This run uses the ASAP7 PDK with modified .lib files. The gates' delay, capacitance and power values were changed, so the results differ from those of the original ASAP7. The other PDK files (.lef, .gds, wire RC) are unchanged.

===== config.mk =====
export PLATFORM = asap7
export DESIGN_NAME = universal_register
export DESIGN_NICKNAME = d
export VERILOG_FILES = /design/src/rtl/universal_register_pkg.sv /design/src/rtl/universal_register_dff_cell.sv /design/src/rtl/universal_register.sv
export SDC_FILE = /design/constraint.sdc
export NUM_CORES = 1
export LEC_CHECK = 0
export ABC_AREA = 1
export BUFFER_PORTS_ARGS = -buffer_cell BUFx3_ASAP7_75t_R
export CAP_MARGIN = 40
export CORE_ASPECT_RATIO = 0.6
export CORE_MARGIN = 1
export CORE_UTILIZATION = 30
export CORNER = WC
export DETAILED_ROUTE_END_ITERATION = 8
export PLACE_DENSITY = 0.57
export SETUP_SLACK_MARGIN = 30.0
export SLEW_MARGIN = 20
export SYNTH_ARGS = -nofsm -noshare
export SYNTH_HDL_FRONTEND = slang
export SYNTH_SLANG_ARGS = --single-unit
export WC_NLDM_LIB_FILES = /design/modified/asap7sc7p5t_AO_RVT_SS_nldm_211120.lib /design/modified/asap7sc7p5t_INVBUF_RVT_SS_nldm_220122.lib /design/modified/asap7sc7p5t_OA_RVT_SS_nldm_211120.lib /design/modified/asap7sc7p5t_SIMPLE_RVT_SS_nldm_211120.lib /design/modified/asap7sc7p5t_SEQ_RVT_SS_nldm_220123.lib

===== constraint.sdc =====
# times in ps, capacitances in fF
create_clock -name clock -period 254 [get_ports clock]
set_input_delay 76.2 -clock clock [delete_from_list [all_inputs] [get_ports clock]]
set_output_delay 76.2 -clock clock [all_outputs]
set_load 0.5 [all_outputs]

===== src/rtl/universal_register_pkg.sv =====
// Shared mode encoding and the per-bit next-state selector used by universal_register.
package universal_register_pkg;

   localparam int MODE_W = 3;

   typedef enum logic [MODE_W-1:0] {
      MODE_HOLD  = 3'd0,
      MODE_LOAD  = 3'd1,
      MODE_SHL   = 3'd2,
      MODE_SHR   = 3'd3,
      MODE_ROL   = 3'd4,
      MODE_ROR   = 3'd5,
      MODE_ASR   = 3'd6,
      MODE_CLEAR = 3'd7
   } mode_t;

   // Each candidate source is already the bit that would land in this position for that mode.
   function automatic logic next_bit(
      input mode_t m,
      input logic  cur_bit,
      input logic  load_bit,
      input logic  shl_bit,
      input logic  shr_bit,
      input logic  rol_bit,
      input logic  ror_bit,
      input logic  asr_bit
   );
      logic nb;
      nb = cur_bit;
      case (m)
         MODE_HOLD:  nb = cur_bit;
         MODE_LOAD:  nb = load_bit;
         MODE_SHL:   nb = shl_bit;
         MODE_SHR:   nb = shr_bit;
         MODE_ROL:   nb = rol_bit;
         MODE_ROR:   nb = ror_bit;
         MODE_ASR:   nb = asr_bit;
         MODE_CLEAR: nb = 1'b0;
         default:    nb = cur_bit;
      endcase
      return nb;
   endfunction

endpackage


===== src/rtl/universal_register_dff_cell.sv =====
// Single-bit rising-edge storage cell with synchronous active-low reset to a per-bit value.
module dff_cell (
   input  logic clock,
   input  logic reset_n,
   input  logic reset_value,
   input  logic d,
   output logic q
);

   logic q_q;

   always_ff @(posedge clock) begin
      if (!reset_n) begin
         q_q <= reset_value;
      end else begin
         q_q <= d;
      end
   end

   assign q = q_q;

endmodule


===== src/rtl/universal_register.sv =====
// WIDTH-bit register with hold/load/clear/shift/rotate modes built from dff_cell bits.
module universal_register
   import universal_register_pkg::*;
#(
   parameter int               WIDTH       = 8,
   parameter logic [WIDTH-1:0] RESET_VALUE = '0
) (
   input  logic              clock,
   input  logic              reset_n,
   input  logic              enable,
   input  logic [MODE_W-1:0] mode,
   input  logic [WIDTH-1:0]  d,
   input  logic              serial_in_left,
   input  logic              serial_in_right,
   output logic [WIDTH-1:0]  q,
   output logic              serial_out_left,
   output logic              serial_out_right
);

   logic [WIDTH-1:0] q_d;
   logic [WIDTH-1:0] q_q;
   logic [WIDTH-1:0] shl_src;
   logic [WIDTH-1:0] shr_src;
   logic [WIDTH-1:0] rol_src;
   logic [WIDTH-1:0] ror_src;
   logic [WIDTH-1:0] asr_src;
   mode_t            mode_sel;

   assign mode_sel = mode_t'(mode);

   // Neighbour words: bit i of each holds what position i receives in that mode.
   assign shl_src = {q_q[WIDTH-2:0], serial_in_right};
   assign shr_src = {serial_in_left, q_q[WIDTH-1:1]};
   assign rol_src = {q_q[WIDTH-2:0], q_q[WIDTH-1]};
   assign ror_src = {q_q[0], q_q[WIDTH-1:1]};
   assign asr_src = {q_q[WIDTH-1], q_q[WIDTH-1:1]};

   always_comb begin
      q_d = q_q;
      for (int i = 0; i < WIDTH; i++) begin
         if (enable) begin
            q_d[i] = next_bit(mode_sel, q_q[i], d[i], shl_src[i], shr_src[i],
                              rol_src[i], ror_src[i], asr_src[i]);
         end
      end
   end

   for (genvar g = 0; g < WIDTH; g++) begin : g_bit
      dff_cell u_cell (
         .clock       (clock),
         .reset_n     (reset_n),
         .reset_value (RESET_VALUE[g]),
         .d           (q_d[g]),
         .q           (q_q[g])
      );
   end

   assign q                = q_q;
   assign serial_out_left  = q_q[WIDTH-1];
   assign serial_out_right = q_q[0];

endmodule

===== asap7_excerpts/config.mk =====
# Some lines of asap7/config.mk
# The design's config.mk overrides what is set with ?=.
export DONT_USE_CELLS          = *x1p*_ASAP7* *xp*_ASAP7*
export DONT_USE_CELLS          += SDF* ICG*
export PLACE_DENSITY ?= 0.60
export MIN_ROUTING_LAYER       ?= M2
export MIN_CLK_ROUTING_LAYER   ?= M4
export MAX_ROUTING_LAYER       ?= M7

===== asap7_excerpts/tech.lef =====
# Some lines of asap7/lef/asap7_tech_1x_201209.lef
LAYER M1
  TYPE ROUTING ;
  DIRECTION VERTICAL ;
  PITCH 0.036 ;
  WIDTH 0.018 ;
END M1
LAYER M2
  TYPE ROUTING ;
  DIRECTION HORIZONTAL ;
  WIDTH 0.018 ;
  PITCH 0.045 0.036 ;
END M2
LAYER M3
  TYPE ROUTING ;
  DIRECTION VERTICAL ;
  PITCH 0.036 ;
  WIDTH 0.018 ;
END M3
LAYER M4
  TYPE ROUTING ;
  DIRECTION HORIZONTAL ;
  PITCH 0.048 ;
  WIDTH 0.024 ;
END M4
LAYER M5
  TYPE ROUTING ;
  DIRECTION VERTICAL ;
  PITCH 0.048 ;
  WIDTH 0.024 ;
END M5
LAYER M6
  TYPE ROUTING ;
  DIRECTION HORIZONTAL ;
  PITCH 0.064 ;
  WIDTH 0.032 ;
END M6
LAYER M7
  TYPE ROUTING ;
  DIRECTION VERTICAL ;
  PITCH 0.064 ;
  WIDTH 0.032 ;
  TYPE ROUTING ;
  DIRECTION VERTICAL ;
END M7
# Some lines of asap7/lef/asap7sc7p5t_28_R_1x_220121a.lef
SITE asap7sc7p5t
  CLASS CORE ;
  SIZE 0.054 BY 0.270 ;
END asap7sc7p5t

===== asap7_excerpts/setRC.tcl =====
# Some lines of asap7/setRC.tcl
# kohm/um and fF/um, for estimates until the routed wires are extracted.
set_layer_rc -layer M2 -resistance 4.62311E-02 -capacitance 1.84542E-01
set_layer_rc -layer M3 -resistance 3.63251E-02 -capacitance 1.53955E-01
set_layer_rc -layer M4 -resistance 2.03083E-02 -capacitance 1.89434E-01
set_layer_rc -layer M5 -resistance 1.93005E-02 -capacitance 1.71593E-01
set_layer_rc -layer M6 -resistance 1.18619E-02 -capacitance 1.76146E-01
set_layer_rc -layer M7 -resistance 1.25311E-02 -capacitance 1.47030E-01
set_wire_rc -signal -resistance 3.23151E-02 -capacitance 1.73323E-01
set_wire_rc -clock -resistance 5.13971E-02 -capacitance 1.44549E-01

===== asap7_excerpts/modified/cells.lib =====
/* modified .lib (not the original values) */
/* An excerpt, not the whole library; the values are the modified ones that the flow read. It holds,
   for a selection of cell families, the type with the most instances after synthesis of the first
   run. It also covers part of the worst setup path after layout of the first run. Delay tables are
   given for some arcs of that path, cut to the rows and columns near its slews and loads. Further
   tables are examples, with their first few index points only. Units and nominal conditions, the
   same in each file, are given once. Other cells, attributes and tables are omitted. */
/* /design/modified/asap7sc7p5t_AO_RVT_SS_nldm_211120.lib (modified) */
library (asap7sc7p5t_AO_RVT_SS_nldm_211120) {
  delay_model : table_lookup;
  capacitive_load_unit (1,ff);
  leakage_power_unit : "1pW";
  time_unit : "1ps";
  voltage_unit : "1V";
  nom_voltage : 0.63;
  lu_table_template (delay_template_7x7_x1) {
    variable_1 : input_net_transition;
    variable_2 : total_output_net_capacitance;
  }
  power_lut_template (power_template_7x7_x1) {
    variable_1 : input_transition_time;
    variable_2 : total_output_net_capacitance;
  }
  cell (AOI21x1_ASAP7_75t_R) {
    area : 0.11664;
    leakage_power () {
      value : 3255.79;
    }
    pin (Y) {
      direction : output;
      function : "(!A1 * !B) + (!A2 * !B)";
      max_capacitance : 23.04;
      timing () {
        related_pin : "A1";
        timing_sense : negative_unate;
        timing_type : combinational;
        cell_rise (delay_template_7x7_x1) {
          index_1 ("5, 10");
          index_2 ("0.36, 0.72, 1.44");
          values ( \
            "7.70848, 9.28173, 12.3109", \
            "8.46938, 10.0541, 13.1271" \
          );
        }
      }
      internal_power () {
        related_pin : "B";
        when : "(!A1 * !A2)";
        rise_power (power_template_7x7_x1) {
          index_1 ("5, 10, 20");
          index_2 ("0.36, 0.72");
          values ( \
            "0.250815, 0.253886", \
            "0.246493, 0.248121", \
            "0.241504, 0.243107" \
          );
        }
      }
    }
    pin (A1) {
      direction : input;
      capacitance : 0.854443;
    }
    pin (A2) {
      direction : input;
      capacitance : 0.734842;
    }
    pin (B) {
      direction : input;
      capacitance : 0.88507;
    }
  }
}
/* /design/modified/asap7sc7p5t_INVBUF_RVT_SS_nldm_220122.lib (modified) */
library (asap7sc7p5t_INVBUF_RVT_SS_nldm_211120) {
  lu_table_template (delay_template_7x7_x1) {
    variable_1 : input_net_transition;
    variable_2 : total_output_net_capacitance;
  }
  cell (BUFx2_ASAP7_75t_R) {
    area : 0.0729;
    leakage_power () {
      value : 4450.72;
    }
    pin (Y) {
      direction : output;
      function : "A";
      max_capacitance : 92.16;
    }
    pin (A) {
      direction : input;
      capacitance : 0.45585;
    }
  }
  cell (BUFx3_ASAP7_75t_R) {
    area : 0.08748;
    pin (Y) {
      direction : output;
      function : "A";
      max_capacitance : 92.16;
      timing () {
        related_pin : "A";
        timing_sense : positive_unate;
        timing_type : combinational;
        cell_rise (delay_template_7x7_x1) {
          index_1 ("10, 20, 40, 80");
          index_2 ("1.44, 2.88, 5.76");
          values ( \
            "15.9017, 18.4577, 23.0165", \
            "18.4573, 20.9964, 25.5489", \
            "23.017, 25.5854, 30.1174", \
            "29.6143, 32.2886, 36.9403" \
          );
        }
      }
    }
    pin (A) {
      direction : input;
      capacitance : 0.528936;
    }
  }
  cell (INVx1_ASAP7_75t_R) {
    area : 0.04374;
    leakage_power () {
      value : 1647.68;
    }
    pin (Y) {
      direction : output;
      function : "!A";
      max_capacitance : 46.08;
      timing () {
        related_pin : "A";
        timing_sense : negative_unate;
        timing_type : combinational;
        cell_rise (delay_template_7x7_x1) {
          index_1 ("10, 20, 40");
          index_2 ("1.44, 2.88, 5.76");
          values ( \
            "8.21255, 12.8455, 22.0503", \
            "10.0144, 14.6578, 23.8517", \
            "13.4131, 18.4529, 27.6734" \
          );
        }
      }
    }
    pin (A) {
      direction : input;
      capacitance : 0.54404;
    }
  }
}
/* /design/modified/asap7sc7p5t_OA_RVT_SS_nldm_211120.lib (modified) */
library (asap7sc7p5t_OA_RVT_SS_nldm_211120) {
  lu_table_template (delay_template_7x7_x1) {
    variable_1 : input_net_transition;
    variable_2 : total_output_net_capacitance;
  }
  cell (OA21x2_ASAP7_75t_R) {
    area : 0.10206;
    leakage_power () {
      value : 3469;
    }
    pin (Y) {
      direction : output;
      function : "(A1 * B) + (A2 * B)";
      max_capacitance : 92.16;
      timing () {
        related_pin : "A1";
        timing_sense : positive_unate;
        timing_type : combinational;
        cell_rise (delay_template_7x7_x1) {
          index_1 ("5, 10");
          index_2 ("1.44, 2.88, 5.76");
          values ( \
            "19.3263, 23.0397, 29.521", \
            "20.3062, 24.0247, 30.5082" \
          );
        }
      }
    }
    pin (A1) {
      direction : input;
      capacitance : 0.636126;
    }
    pin (A2) {
      direction : input;
      capacitance : 0.673226;
    }
    pin (B) {
      direction : input;
      capacitance : 0.659194;
    }
  }
}
/* /design/modified/asap7sc7p5t_SIMPLE_RVT_SS_nldm_211120.lib (modified) */
library (asap7sc7p5t_SIMPLE_RVT_SS_nldm_211120) {
  lu_table_template (delay_template_7x7_x1) {
    variable_1 : input_net_transition;
    variable_2 : total_output_net_capacitance;
  }
  power_lut_template (power_template_7x7_x1) {
    variable_1 : input_transition_time;
    variable_2 : total_output_net_capacitance;
  }
  cell (NAND2x1_ASAP7_75t_R) {
    area : 0.08748;
    leakage_power () {
      value : 2682.34;
    }
    pin (Y) {
      direction : output;
      function : "(!A) + (!B)";
      max_capacitance : 46.08;
      timing () {
        related_pin : "A";
        timing_sense : negative_unate;
        timing_type : combinational;
        cell_rise (delay_template_7x7_x1) {
          index_1 ("5, 10, 20");
          index_2 ("0.72, 1.44");
          values ( \
            "9.05772, 11.9298", \
            "10.0526, 12.9494", \
            "12.1933, 15.0725" \
          );
        }
      }
      internal_power () {
        related_pin : "B";
        rise_power (power_template_7x7_x1) {
          index_1 ("5, 10, 20");
          index_2 ("0.72, 1.44");
          values ( \
            "0.142447, 0.146903", \
            "0.136597, 0.142176", \
            "0.132054, 0.135063" \
          );
        }
      }
    }
    pin (A) {
      direction : input;
      capacitance : 0.860156;
    }
    pin (B) {
      direction : input;
      capacitance : 0.859733;
    }
  }
  cell (NOR2x1_ASAP7_75t_R) {
    area : 0.08748;
    leakage_power () {
      value : 2772.69;
    }
    pin (Y) {
      direction : output;
      function : "(!A * !B)";
      max_capacitance : 46.08;
      timing () {
        related_pin : "A";
        timing_sense : negative_unate;
        timing_type : combinational;
        cell_rise (delay_template_7x7_x1) {
          index_1 ("5, 10");
          index_2 ("0.72, 1.44");
          values ( \
            "7.80903, 10.4131", \
            "8.72301, 11.3464" \
          );
        }
      }
    }
    pin (A) {
      direction : input;
      capacitance : 1.12825;
    }
    pin (B) {
      direction : input;
      capacitance : 1.14678;
    }
  }
  cell (OR3x2_ASAP7_75t_R) {
    area : 0.10206;
    leakage_power () {
      value : 3505.92;
    }
    pin (Y) {
      direction : output;
      function : "(A) + (B) + (C)";
      max_capacitance : 92.16;
      timing () {
        related_pin : "A";
        timing_sense : positive_unate;
        timing_type : combinational;
        cell_rise (delay_template_7x7_x1) {
          index_1 ("5, 10");
          index_2 ("1.44, 2.88, 5.76");
          values ( \
            "11.3974, 14.0971, 19.0592", \
            "12.3079, 14.978, 19.9522" \
          );
        }
      }
    }
    pin (A) {
      direction : input;
      capacitance : 0.643196;
    }
    pin (B) {
      direction : input;
      capacitance : 0.595249;
    }
    pin (C) {
      direction : input;
      capacitance : 0.629806;
    }
  }
}
/* /design/modified/asap7sc7p5t_SEQ_RVT_SS_nldm_220123.lib (modified) */
library (asap7sc7p5t_SEQ_RVT_SS_nldm_220123) {
  lu_table_template (delay_template_7x7) {
    variable_1 : input_net_transition;
    variable_2 : total_output_net_capacitance;
  }
  power_lut_template (passive_power_template_7x1) {
    variable_1 : input_transition_time;
  }
  cell (DFFHQNx1_ASAP7_75t_R) {
    area : 0.2916;
    leakage_power () {
      value : 5446.46;
    }
    pin (QN) {
      direction : output;
      function : "IQN";
      max_capacitance : 46.08;
      timing () {
        related_pin : "CLK";
        timing_sense : non_unate;
        timing_type : rising_edge;
        cell_fall (delay_template_7x7) {
          index_1 ("10, 20, 40");
          index_2 ("0.72, 1.44, 2.88");
          values ( \
            "64.3881, 71.9447, 83.8575", \
            "67.6813, 75.2378, 87.142", \
            "73.898, 81.4509, 93.3578" \
          );
        }
      }
    }
    pin (CLK) {
      direction : input;
      capacitance : 0.460037;
      internal_power () {
        when : "(!D * !QN)";
        fall_power (passive_power_template_7x1) {
          index_1 ("5, 10, 20");
          values ( \
            "0.505458, 0.503103, 0.498514" \
          );
        }
      }
    }
    pin (D) {
      direction : input;
      capacitance : 0.540468;
    }
    ff (IQN,IQNN) {
      clocked_on : "CLK";
      next_state : "!D";
    }
  }
}

Results with the modified .lib:
-- Cells and area after synthesis of the first run, for the excerpt's cell types
- cells by type (cell ; number ; total area (um^2)):
    INVx1 ; 28 ; 1.225
    AOI21x1 ; 18 ; 2.100
    NAND2x1 ; 18 ; 1.575
    OA21x2 ; 9 ; 0.919
    DFFHQNx1 ; 8 ; 2.333
    BUFx2 ; 8 ; 0.583
    NOR2x1 ; 2 ; 0.175
    OR3x2 ; 1 ; 0.102
    types not in the excerpt (10) ; 19 ; 2.202
    total ; 111 ; 11.212

-- Slew, load and delay along the final worst setup path of the first run
Loads are pin plus wire capacitance. Wire resistance can move a delay away from a plain table lookup.
- path type: flip-flop to output port
- clock arrival at the launching flip-flop: 36.0 ps
- arc by arc (cell ; timing arc ; edge in and out ; wire delay to the input (ps) ; input transition (ps) ; fanout ; output load (fF) ; arc delay (ps) ; arrival at the output (ps)):
    DFFHQNx1 ; CLK->QN ; rise->fall ; 0.0 ; 16.4 ; 2 ; 1.23 ; 71.8 ; 107.9
    INVx1 ; A->Y ; fall->rise ; 0.0 ; 33.6 ; 4 ; 2.47 ; 15.8 ; 123.7
    BUFx3 ; A->Y ; rise->rise ; 0.3 ; 21.8 ; 1 ; 0.66 ; 17.5 ; 141.4
- arrival time: 141.5 ps
- required time: 177.8 ps
- path slack: 36.3 ps

Results with the modified .lib:
==> results of run 1 <==
## power breakdown
group	switching [W]	leakage [nW]	internal (W)	total, W
registers	0.00000110	38.3	0.0000365	0.0000377
clock network	0.00000992	6.68	0.0000117	0.0000217
logic	0.0000176	317	0.0000222	0.0000401
## logic make-up after synthesis
group                  Yosys count
flip-flops                       8
AND/OR/NAND/NOR                 26
buffers and inverters           40
AO/OA/AOI/OAI                   37
## routing by layer
layer / GRT usage (%) / share of wire, % / vias to the layer above
M1: - / - / 391
M2: 10.09 / 43 / 431
M3: 8.096 / 41 / 40
M4: 2.934 / 9.1 / 18
M5: 1.857 / 6.4 / 0
M6: 0 / 0 / 0
M7: 0 / 0 / -
## worst max path at each step
| stage | to | slack (ps) | depth (start not counted) | startpoint |
|---|---|---|---|---|
| 2_1_floorplan | g_bit[1].u_cell.q$_SDFFE_PN0P_ | 48 | 7 | mode[0] |
| 3_3_place_gp | g_bit[1].u_cell.q$_SDFFE_PN0P_ | 26 | 8 | mode[2] |
| 3_5_place_dp | g_bit[1].u_cell.q$_SDFFE_PN0P_ | 23 | 8 | mode[2] |
| 4_1_cts | serial_out_right | 31 | 2 | g_bit[0].u_cell.q$_SDFFE_PN0P_ |
| 5_1_grt | serial_out_right | 29 | 2 | g_bit[0].u_cell.q$_SDFFE_PN0P_ |
| 6_report | serial_out_right | 36 | 2 | g_bit[0].u_cell.q$_SDFFE_PN0P_ |
## layout make-up
class | instances | area, sq um
tap | 34 | 0.9914
clock buffer | 3 | 0.2187
fill | 196 | 21.39
sequential | 8 | 2.333
timing repair buffer | 37 | 3.237
inverter | 29 | 1.283
multi-input combinational | 63 | 6.488
## critical path, stage by stage (launching register included)
cell and delay (ps):
DFFHQNx1 72, INVx1 16, BUFx3 17
## stage by stage
step	hold slack, ps	util (%)	area, sq um
after detailed placement	76.74	37.20	13.37
after floorplan	73.28	-	11.21
after CTS	63.25	39.51	14.20
after global placement	77.50	37.20	13.37
after global routing	67.12	40.49	14.55
final	64.13	40.49	14.55
## synthesized netlist by cell type, drive strengths merged
library cell and n:
INV 29, NAND2 20, AOI21 18, BUF 11, OA21 9, AO21 8
DFFHQN 8, NOR2 3, OAI21 2, OR3 2, NAND3 1
## repair_timing
action | 4_1_cts | 5_1_grt
hold buffers | 0 | 0
setup buffers | 7 | 4
endpoints found under the setup margin | 8 | 4
==> reports/results.ini, run 1 <==
[outcome]
status = completed

[floorplanning]
die_y_microns = 6.735
row_count = 17
die_width_microns = 9.892
initial_utilization_pct = 31.20
ios = 26
core_sq_um = 35.94
dieArea_sq_um = 66.62

[critical_path]
critPathKind = flop to output port
startpoint_type = flop
reg2reg_setup_slack_ps = 88
regToRegStartpoint = g_bit[7].u_cell.q$_SDFFE_PN0P_
cp_max_fo = 4
cp_data_arrival_time_ps = 141
required_ps = 178
end_kind = output port
r2r_end = g_bit[0].u_cell.q$_SDFFE_PN0P_
r2r_cells = 6

[clock_tree]
clk_latency_ps = 36
path_clk_slew_ps = 16
cts_tree = done
cts.htree.levels = 1
root_buffer = BUFx2
clock-sinks = 8
post_cts_resized = 0
cts_buffers = 3
clk_path_buf_depth = 2

[placement]
dp_hpwl_microns = 180.9
dp.cells = 160
dpl_worst_slack_ps = 23.01
place_congestion = 0.4772
port_buffers = 25

[synth]
synth_top_area_share_pct = 20.81
yosys_warnings = 1
synth_fa_ha_area_share_pct = 0
synthTopCellsByArea = DFFHQNx1 (21%), AOI21x1 (19%), NAND2x1 (14%), INVx1 (11%), OA21x2 (8.2%)
synth_fp_nets = 127
yosysTopAreaCell = DFFHQNx1
synth-simple-area-share_pct = 22.63
synth_comb_area_leader = compound AO/OA/AOI/OAI gates
syn_area_sq_um = 11.21
synth.avg_cell_area_sq_um = 0.1010
synth_cell_type_count = 18
netlist_instances = 111
seq_area_frac_synth_pct = 20.81
synth_xor_xnor_area_share_pct = 0
synth_seq_cells = 8
synth-compound-area-share_pct = 35.24

[timing]
slew_headroom_pct = 80.45
tightest_slew_ps = 62.57
setup_viol = 0
rsz0062_at_grt = yes
hold_violations = 0
max_freq_mhz = 4594
finalCritPeriodShare_pct = 85.69
fin_ws_ps = 36.33
fin_setup_tns_ps = 0
fin_crit_ps = 217.7
clock_skew_ps = 1.831
slew_violations = 0

[power_and_ir_drop]
finalPower_w = 0.00009940
p_leak_nw = 362.0
p_per_area_mw_per_mm2 = 6831
max-vdd-ir-drop_uv = 1458

[finish]
largest_reg_flops = 8
fin_cells = 174
final_cell_mix = BUFx3 (37), INVx1 (28), AOI21x1 (18), NAND2x1 (18), OA21x2 (9)
fin_nets = 158
final_common_cell = BUFx3
antenna_cells = 0
drive_gt1_share_pct = 38.57
syn2layout_area_growth_pct = 29.78

[global_route]
grt_remaining_overflow = 0
grt_util_all_layers_pct = 4.665
grt_max_degree = 10
grt_pass1_wl_microns = 385
grt_pass1_vias = 938

[route]
totalWireLength_microns = 219
drt_iter0_drc = 1
wl_m4_microns = 20
viasPerCell = 5.057
via_count = 880
drc = 0
wl_m3_microns = 89
wl_per_cell_microns = 1.259
ant_nets = 0
drt_pass1_iterations = 2
m2_length_microns = 95

[min_path]
min_from = reset_n
hold_end = g_bit[0].u_cell.q$_SDFFE_PN0P_
hold_class = primary input to flop
holdPathStages = 3

[flow_run]
drv_cap = 0

No activity file was read; power rests on OpenSTA's default activity.
==> inputs of run 2 (changes only) <==
--- a/config.mk
+++ b/config.mk
@@ -13,10 +13,12 @@
 export CORE_UTILIZATION = 30
 export CORNER = WC
 export DETAILED_ROUTE_END_ITERATION = 8
-export PLACE_DENSITY = 0.57
+export PLACE_DENSITY = 0.56
 export SETUP_SLACK_MARGIN = 30.0
 export SLEW_MARGIN = 20
 export SYNTH_ARGS = -nofsm -noshare
 export SYNTH_HDL_FRONTEND = slang
+export SYNTH_HIERARCHICAL = 1
+export SYNTH_MINIMUM_KEEP_SIZE = 0
 export SYNTH_SLANG_ARGS = --single-unit
 export WC_NLDM_LIB_FILES = /design/modified/asap7sc7p5t_AO_RVT_SS_nldm_211120.lib /design/modified/asap7sc7p5t_INVBUF_RVT_SS_nldm_220122.lib /design/modified/asap7sc7p5t_OA_RVT_SS_nldm_211120.lib /design/modified/asap7sc7p5t_SIMPLE_RVT_SS_nldm_211120.lib /design/modified/asap7sc7p5t_SEQ_RVT_SS_nldm_220123.lib
Results with the modified .lib:
==> reports/results.ini, run 2 <==
[outcome]
status = completed  ; unchanged

[timing]
slew_headroom_pct = 76.30  ; was 80.45%
hold_slack_ps = 70.82  ; was 64.13 ps
hold_violations = 0  ; unchanged
setup_viol = 0  ; unchanged
rsz0062_at_grt = no  ; was yes
finalCritPeriodShare_pct = 85.19  ; was 85.69%
slew_violations = 0  ; unchanged
fin_crit_ps = 216.4  ; was 217.7 ps
max_freq_mhz = 4622  ; was 4594 MHz
fin_setup_tns_ps = 0  ; unchanged
clock_skew_ps = 2.470  ; was 1.831 ps
tightest_slew_ps = 75.85  ; was 62.57 ps

[clock_tree]
cts_tree = done  ; unchanged
clk_path_buf_depth = 2  ; unchanged
path_clk_slew_ps = 17  ; was 16 ps
clk_latency_ps = 38  ; was 36 ps
cts.htree.levels = 1  ; unchanged
cts_buffers = 3  ; unchanged
root_buffer = BUFx2  ; unchanged
clock-sinks = 8  ; unchanged

[finish]
drive_gt1_share_pct = 40.78  ; was 38.57%
fin_nets = 197  ; was 158
final_common_cell = BUFx3  ; unchanged
fillers = 271  ; was 196
syn2layout_area_growth_pct = 22.48  ; was 29.78%
multi_input_area_sq_um = 10.91  ; was 6.488 sq um
finalCoreUtilization_pct = 38.49  ; was 40.49%
antenna_cells = 0  ; unchanged
seqCellArea_sq_um = 2.333  ; unchanged
largest_reg_flops = 8  ; unchanged
final_cell_mix = BUFx3 (28), INVx1 (21), NOR2x1 (20), NAND2x2 (19), AOI21x1 (17)  ; was BUFx3 (37), INVx1 (28), AOI21x1 (18), NAND2x1 (18), OA21x2 (9)

[critical_path]
required_ps = 178  ; about the same
startpoint_type = flop  ; unchanged
critPathKind = flop to output port  ; unchanged
cp_data_arrival_time_ps = 140  ; was 141 ps
cp_max_fo = 4  ; unchanged
end_kind = output port  ; unchanged

[synth]
yosysTopAreaCell = NAND2x2  ; was DFFHQNx1
seq_area_frac_synth_pct = 14.80  ; was 20.81%
synth_cell_type_count = 23  ; was 18
synth_top_area_share_pct = 17.58  ; was 20.81%
ys.flop_type = DFFHQNx1  ; unchanged
yosys_warnings = 40  ; was 1
syn_area_sq_um = 15.76  ; was 11.21 sq um
synth_seq_cells = 8  ; unchanged
synth.avg_cell_area_sq_um = 0.1072  ; was 0.1010 sq um
synthTopCellsByArea = NAND2x2 (18%), DFFHQNx1 (15%), AOI21x1 (13%), NOR2x1 (12%), NAND2x1 (7.8%)  ; was DFFHQNx1 (21%), AOI21x1 (19%), NAND2x1 (14%), INVx1 (11%), OA21x2 (8.2%)
synth-async-reset-ratio_pct = 0  ; unchanged
netlist_instances = 147  ; was 111
synth_common_cells = INVx1 (24), NOR2x1 (21), NAND2x2 (19)  ; was INVx1 (28), AOI21x1 (18), NAND2x1 (18)
yosysMostFrequentCell = INVx1  ; unchanged

[floorplanning]
core_sq_um = 50.16  ; was 35.94 sq um
dieArea_sq_um = 86.47  ; was 66.62 sq um
die_width_microns = 11.36  ; was 9.892 microns
ios = 26  ; unchanged
die_y_microns = 7.614  ; was 6.735 microns
initial_utilization_pct = 31.42  ; was 31.20%
row_count = 20  ; was 17

[route]
drc = 0  ; unchanged
viasPerCell = 5.046  ; was 5.057
totalWireLength_microns = 265  ; was 219 microns
drt_pass1_iterations = 2  ; unchanged
drt_iter0_drc = 9  ; was 1
via_count = 1105  ; was 880
ant_nets = 0  ; unchanged
wl_per_cell_microns = 1.210  ; was 1.259 microns

[global_route]
grt_pass1_vias = 1092  ; was 938
grt_util_all_layers_pct = 4.278  ; was 4.665%
grt_max_degree = 17  ; was 10
grt_remaining_overflow = 0  ; unchanged
grt_pass1_wl_microns = 461  ; was 385 microns

[placement]
place_congestion = 0.4904  ; was 0.4772
dp_hpwl_microns = 235.3  ; was 180.9 microns
port_buffers = 25  ; unchanged

[power_and_ir_drop]
finalPower_w = 0.0001193  ; was 0.00009940 W
p_per_area_mw_per_mm2 = 6181  ; was 6831 mW/mm^2
p_leak_nw = 437.0  ; was 362.0 nW
max-vdd-ir-drop_uv = 1982  ; was 1458 uV

[min_path]
hold_class = primary input to flop  ; unchanged

[flow_run]
drv_cap = 0  ; unchanged

## run 2: changes by cell type after synthesis, sizes merged, moves of 6 or more
cell / before / now
AO21: 8 / 2
INV: 29 / 36
NAND2: 20 / 33
NOR2: 3 / 21
OA21: 9 / 0
OR2: 0 / 6
## run 2: area by class of cell
type	instances	share of cell area [%]
flip-flops and latches	8	12.08
tie cells	8	1.813
inverters	36	9.743
multi-input cells	96	56.50
repair buffers	28	12.69
clock buffers	3	1.133
well taps	40	6.042
## run 2: timing repair
item / in CTS / in global routing
resized for setup: 1 / 2
setup buffers: 0 / 1
hold buffers: 0 / 0
pin swaps: 0 / 0
setup endpoints to repair: 2 / 4
## run 2: metal layers
metal	share of wire (%)	global-route usage [%]	vias up	wire (microns)
M7	0	0	-	0
M6	0	0	0	0
M5	3.0	0.7913	0	8
M4	11	2.655	18	28
M3	40	7.506	53	107
M2	46	10.10	543	121
M1	-	-	491	-
## run 2: path summary, 6_finish.rpt
path                            depth (start not counted)                       from  slack, ps                   endpoint
worst max-delay path                                    2  g_bit[2].u_cell/q$_DFF_P_         38                       q[2]
worst min-delay path                                    5                     enable         71  g_bit[0].u_cell/q$_DFF_P_
worst max register to register                          8  g_bit[3].u_cell/q$_DFF_P_         78  g_bit[4].u_cell/q$_DFF_P_
worst min register to register                          5  g_bit[3].u_cell/q$_DFF_P_         93  g_bit[3].u_cell/q$_DFF_P_
## run 2: cells by family after synthesis
group / Yosys count / share of synthesized area (%)
other: 1 / 0.2775
AOI/OAI and AO/OA: 28 / 20.91
DFF: 8 / 14.80
and+or+nand+nor: 68 / 47.92
buffers and inverters: 42 / 16.10
## run 2: through the flow
stage,instances,worst slack (ps),area (sq um)
floorplan,154,29.11,16.20
global placement,215,7.450,18.95
detailed placement,215,6.754,18.95
CTS,218,32.49,19.19
global route,219,30.10,19.30
finish,219,37.63,19.30
## run 2: worst max-delay path, cell delays in order (launching register included)
cell	delay [ps]
DFFHQNx1	65
INVx1	18
BUFx3	20
## run 2: power breakdown
| group | total, W | switching, W | leakage, nW | internal [W] |
|---|---|---|---|---|
| Sequential | 0.0000383 | 0.000000953 | 41.7 | 0.0000373 |
| Clock | 0.0000230 | 0.0000112 | 6.68 | 0.0000118 |
| Combinational | 0.0000581 | 0.0000309 | 389 | 0.0000268 |
==> inputs of run 3 (changes only) <==
--- a/config.mk
+++ b/config.mk
@@ -5,7 +5,7 @@
 export SDC_FILE = /design/constraint.sdc
 export NUM_CORES = 1
 export LEC_CHECK = 0
-export ABC_AREA = 1
+export ABC_AREA = 0
 export BUFFER_PORTS_ARGS = -buffer_cell BUFx3_ASAP7_75t_R
 export CAP_MARGIN = 40
 export CORE_ASPECT_RATIO = 0.6
@@ -13,7 +13,7 @@
 export CORE_UTILIZATION = 30
 export CORNER = WC
 export DETAILED_ROUTE_END_ITERATION = 8
-export PLACE_DENSITY = 0.56
+export PLACE_DENSITY = 0.57
 export SETUP_SLACK_MARGIN = 30.0
 export SLEW_MARGIN = 20
 export SYNTH_ARGS = -nofsm -noshare
Results with the modified .lib:
==> reports/results.ini, run 3 <==
[outcome]
status = completed  ; unchanged

[global_route]
grt_pass1_wl_microns = 447  ; was 461 microns
grt_max_degree = 17  ; unchanged
grt_util_all_layers_pct = 5.130  ; was 4.278%
grt_remaining_overflow = 0  ; unchanged
grt_pass1_vias = 1021  ; was 1092

[finish]
fin_nets = 165  ; was 197
fin_area_sq_um = 16.96  ; was 19.30 sq um
antenna_cells = 0  ; unchanged
drive_gt1_share_pct = 60.54  ; was 40.78%
final_cell_mix = BUFx3 (33), INVx1 (21), AND2x4 (10), AO21x1 (9)  ; was BUFx3 (28), INVx1 (21), NOR2x1 (20), NAND2x2 (19), AOI21x1 (17)
finalCoreUtilization_pct = 45.31  ; was 38.49%
final_common_cell = BUFx3  ; unchanged
syn2layout_area_growth_pct = 40.29  ; was 22.48%
fin_cells = 181  ; was 219
largest_reg_flops = 8  ; unchanged

[power_and_ir_drop]
finalPower_w = 0.0001283  ; was 0.0001193 W
p_leak_nw = 490.3  ; was 437.0 nW
max-vdd-ir-drop_uv = 1979  ; was 1982 uV
p_per_area_mw_per_mm2 = 7565  ; was 6181 mW/mm^2

[clock_tree]
cts_buffers = 3  ; unchanged
clk_path_buf_depth = 2  ; unchanged
clock-sinks = 8  ; unchanged
path_clk_slew_ps = 18  ; was 17 ps
root_buffer = BUFx2  ; unchanged
cts.htree.levels = 1  ; unchanged
cts_tree = done  ; unchanged
clk_latency_ps = 37  ; was 38 ps

[synth]
synth-compound-area-share_pct = 37.03  ; was 20.91%
synth_common_cells = INVx1 (21), AND2x2 (9), AND2x4 (9), AO21x1 (9)  ; was INVx1 (24), NOR2x1 (21), NAND2x2 (19)
synth_comb_area_leader = compound AO/OA/AOI/OAI gates  ; was simple AND/OR/NAND/NOR gates
seq_area_frac_synth_pct = 19.30  ; was 14.80%
synthTopCellsByArea = DFFHQNx1 (19%), AND2x4 (11%), INVx1 (7.6%), AO222x2 (7.2%), AO21x2 (6.8%)  ; was NAND2x2 (18%), DFFHQNx1 (15%), AOI21x1 (13%), NOR2x1 (12%), NAND2x1 (7.8%)
syn_area_sq_um = 12.09  ; was 15.76 sq um
synth-simple-area-share_pct = 23.52  ; was 47.92%
yosysTopAreaCell = DFFHQNx1  ; was NAND2x2
synth_seq_cells = 8  ; unchanged
synth_xor_xnor_area_share_pct = 1.327  ; was 0%
synth_fa_ha_area_share_pct = 0  ; unchanged
synth.avg_cell_area_sq_um = 0.1130  ; was 0.1072 sq um
synth_top_area_share_pct = 19.30  ; was 17.58%
synth-async-reset-ratio_pct = 0  ; unchanged
netlist_instances = 107  ; was 147
synth_cell_type_count = 26  ; was 23
ys.flop_type = DFFHQNx1  ; unchanged
yosys_warnings = 40  ; unchanged
yosysMostFrequentCell = INVx1  ; unchanged

[critical_path]
crit_path_top_delay_cell = XOR2x2  ; was DFFHQNx1
end_kind = flop  ; was output port
r2r_cells = 7  ; was 8
required_ps = 287  ; was 178 ps
r2r_end = g_bit[5].u_cell/q$_DFF_P_  ; was g_bit[4].u_cell/q$_DFF_P_
cp_slowest_stage_delay_ps = 43  ; was 65 ps
critPathKind = primary input to flop  ; was flop to output port
startpoint_type = primary input  ; was flop
cp_data_arrival_time_ps = 270  ; was 140 ps
cp_max_fo = 6  ; was 4
regToRegStartpoint = g_bit[6].u_cell/q$_DFF_P_  ; was g_bit[3].u_cell/q$_DFF_P_
reg2reg_setup_slack_ps = 20  ; was 78 ps
startpoint = mode[1]  ; was g_bit[2].u_cell/q$_DFF_P_
crit_chain = BUFx12f -> XOR2x2 -> BUFx6f -> AO32x1 -> AO21x1 -> OA21x2 -> AND2x4 -> AO21x2  ; was INVx1 -> BUFx3
crit_path_end = g_bit[3].u_cell/q$_DFF_P_  ; was q[2]

[timing]
hold_violations = 0  ; unchanged
clock_skew_ps = 2.506  ; was 2.470 ps
slew_headroom_pct = 84.14  ; was 76.30%
setup_viol = 0  ; unchanged
finalCritPeriodShare_pct = 93.42  ; was 85.19%
fin_crit_ps = 237.3  ; was 216.4 ps
max_freq_mhz = 4214  ; was 4622 MHz
rsz0062_at_grt = yes  ; was no
tightest_slew_ps = 50.76  ; was 75.85 ps
slew_violations = 0  ; unchanged

[route]
totalWireLength_microns = 282  ; was 265 microns
drt_pass1_iterations = 2  ; unchanged
drc = 0  ; unchanged
ant_nets = 0  ; unchanged
wl_m4_microns = 33  ; was 28 microns
via_count = 1052  ; was 1105
topRoutingLayerUsed = M5  ; unchanged
drt_iter0_drc = 37  ; was 9
wl_per_cell_microns = 1.558  ; was 1.210 microns
wl_m3_microns = 117  ; was 107 microns
m2_length_microns = 125  ; was 121 microns
viasPerCell = 5.812  ; was 5.046

[flow_run]
drv_cap = 0  ; unchanged

[placement]
dp.cells = 173  ; was 215
port_buffers = 25  ; unchanged
place_area_sq_um = 15.45  ; was 18.95 sq um
dp_hpwl_microns = 233.3  ; was 235.3 microns
place_congestion = 0.4707  ; was 0.4904

[floorplanning]
core_sq_um = 37.43  ; was 50.16 sq um
row_count = 17  ; was 20
dieArea_sq_um = 70.50  ; was 86.47 sq um
die_width_microns = 10.19  ; was 11.36 microns
initial_utilization_pct = 32.29  ; was 31.42%
die_y_microns = 6.916  ; was 7.614 microns
ios = 26  ; unchanged

[min_path]
hold_class = primary input to flop  ; unchanged
holdPathStages = 3  ; was 5

==> run 3: cell types whose count changed in the layout (fill, tap and decap cells not counted), sizes merged, moves of 6 or more <==
cell	change
BUF	+15
NOR2	-18
AND2	+17
OR2	-6
NAND2	-31
AOI21	-17
OAI21	-6
AO21	+15
INV	-15
==> run 3: critical path: cells and delay by family <==
kind                   cells  cell delay, ps
AO/OA/AOI/OAI              4              94
buffers and inverters      2              34
XOR/XNOR                   1              43
AND/OR/NAND/NOR            1              21
==> run 3: power breakdown <==
part / internal, W / switching, W
Sequential: 0.0000374 / 0.000000755
Combinational: 0.0000462 / 0.0000213
Clock: 0.0000117 / 0.0000103
==> run 3: layer usage <==
layer,vias to the layer above,GRT usage (%)
M5,0,0.6659
M1,430,-
M4,14,3.385
M7,-,0
M2,537,12.17
M6,0,0
M3,71,8.993
==> run 3: kinds of logic (layout without fill, tap and decap cells) <==
group                     Yosys count  in the layout
other                               1              8
and+or+nand+nor                    26             26
buffers and inverters              34             67
DFF                                 8              8
xor gates and xnor gates            1              1
AOI/OAI and AO/OA                  37             37
==> run 3: timing repair <==
item	in CTS	in global routing
hold buffers	0	0
pin swaps	10	4
gates resized for setup	14	3
cloned	0	0
hold endpoints to repair	0	0
endpoints found under the setup margin	14	16
setup buffers	5	0
==> run 3: area by class of cell <==
class,instances,area [sq um]
tie,8,0.3499
inverter,21,0.9185
timing repair buffer,43,4.549
multi-input combinational,64,7.596
sequential,8,2.333
tap,34,0.9914
fill,205,20.47
clock buffer,3,0.2187
==> run 3: worst min-delay path by stage <==
stage	startpoint	slack [ps]	endpoint
6_report	reset_n	92	g_bit[4].u_cell/q$_DFF_P_
5_1_grt	reset_n	92	g_bit[5].u_cell/q$_DFF_P_
4_1_cts	reset_n	92	g_bit[4].u_cell/q$_DFF_P_
3_5_place_dp	g_bit[4].u_cell/q$_DFF_P_	118	g_bit[4].u_cell/q$_DFF_P_
3_3_place_gp	g_bit[4].u_cell/q$_DFF_P_	118	g_bit[4].u_cell/q$_DFF_P_
2_1_floorplan	reset_n	100	g_bit[1].u_cell/q$_DFF_P_
==> run 3: through the flow <==
stage / TNS (ps) / hold slack, ps / setup WS [ps]
floorplan: -185.1 / 99.55 / -41.99
finish: 0 / 91.74 / 16.70
detailed placement: -190.6 / 118.0 / -29.71
global route: 0 / 92.25 / 15.94
global placement: -181.5 / 117.8 / -27.76
CTS: 0 / 91.74 / 16.62
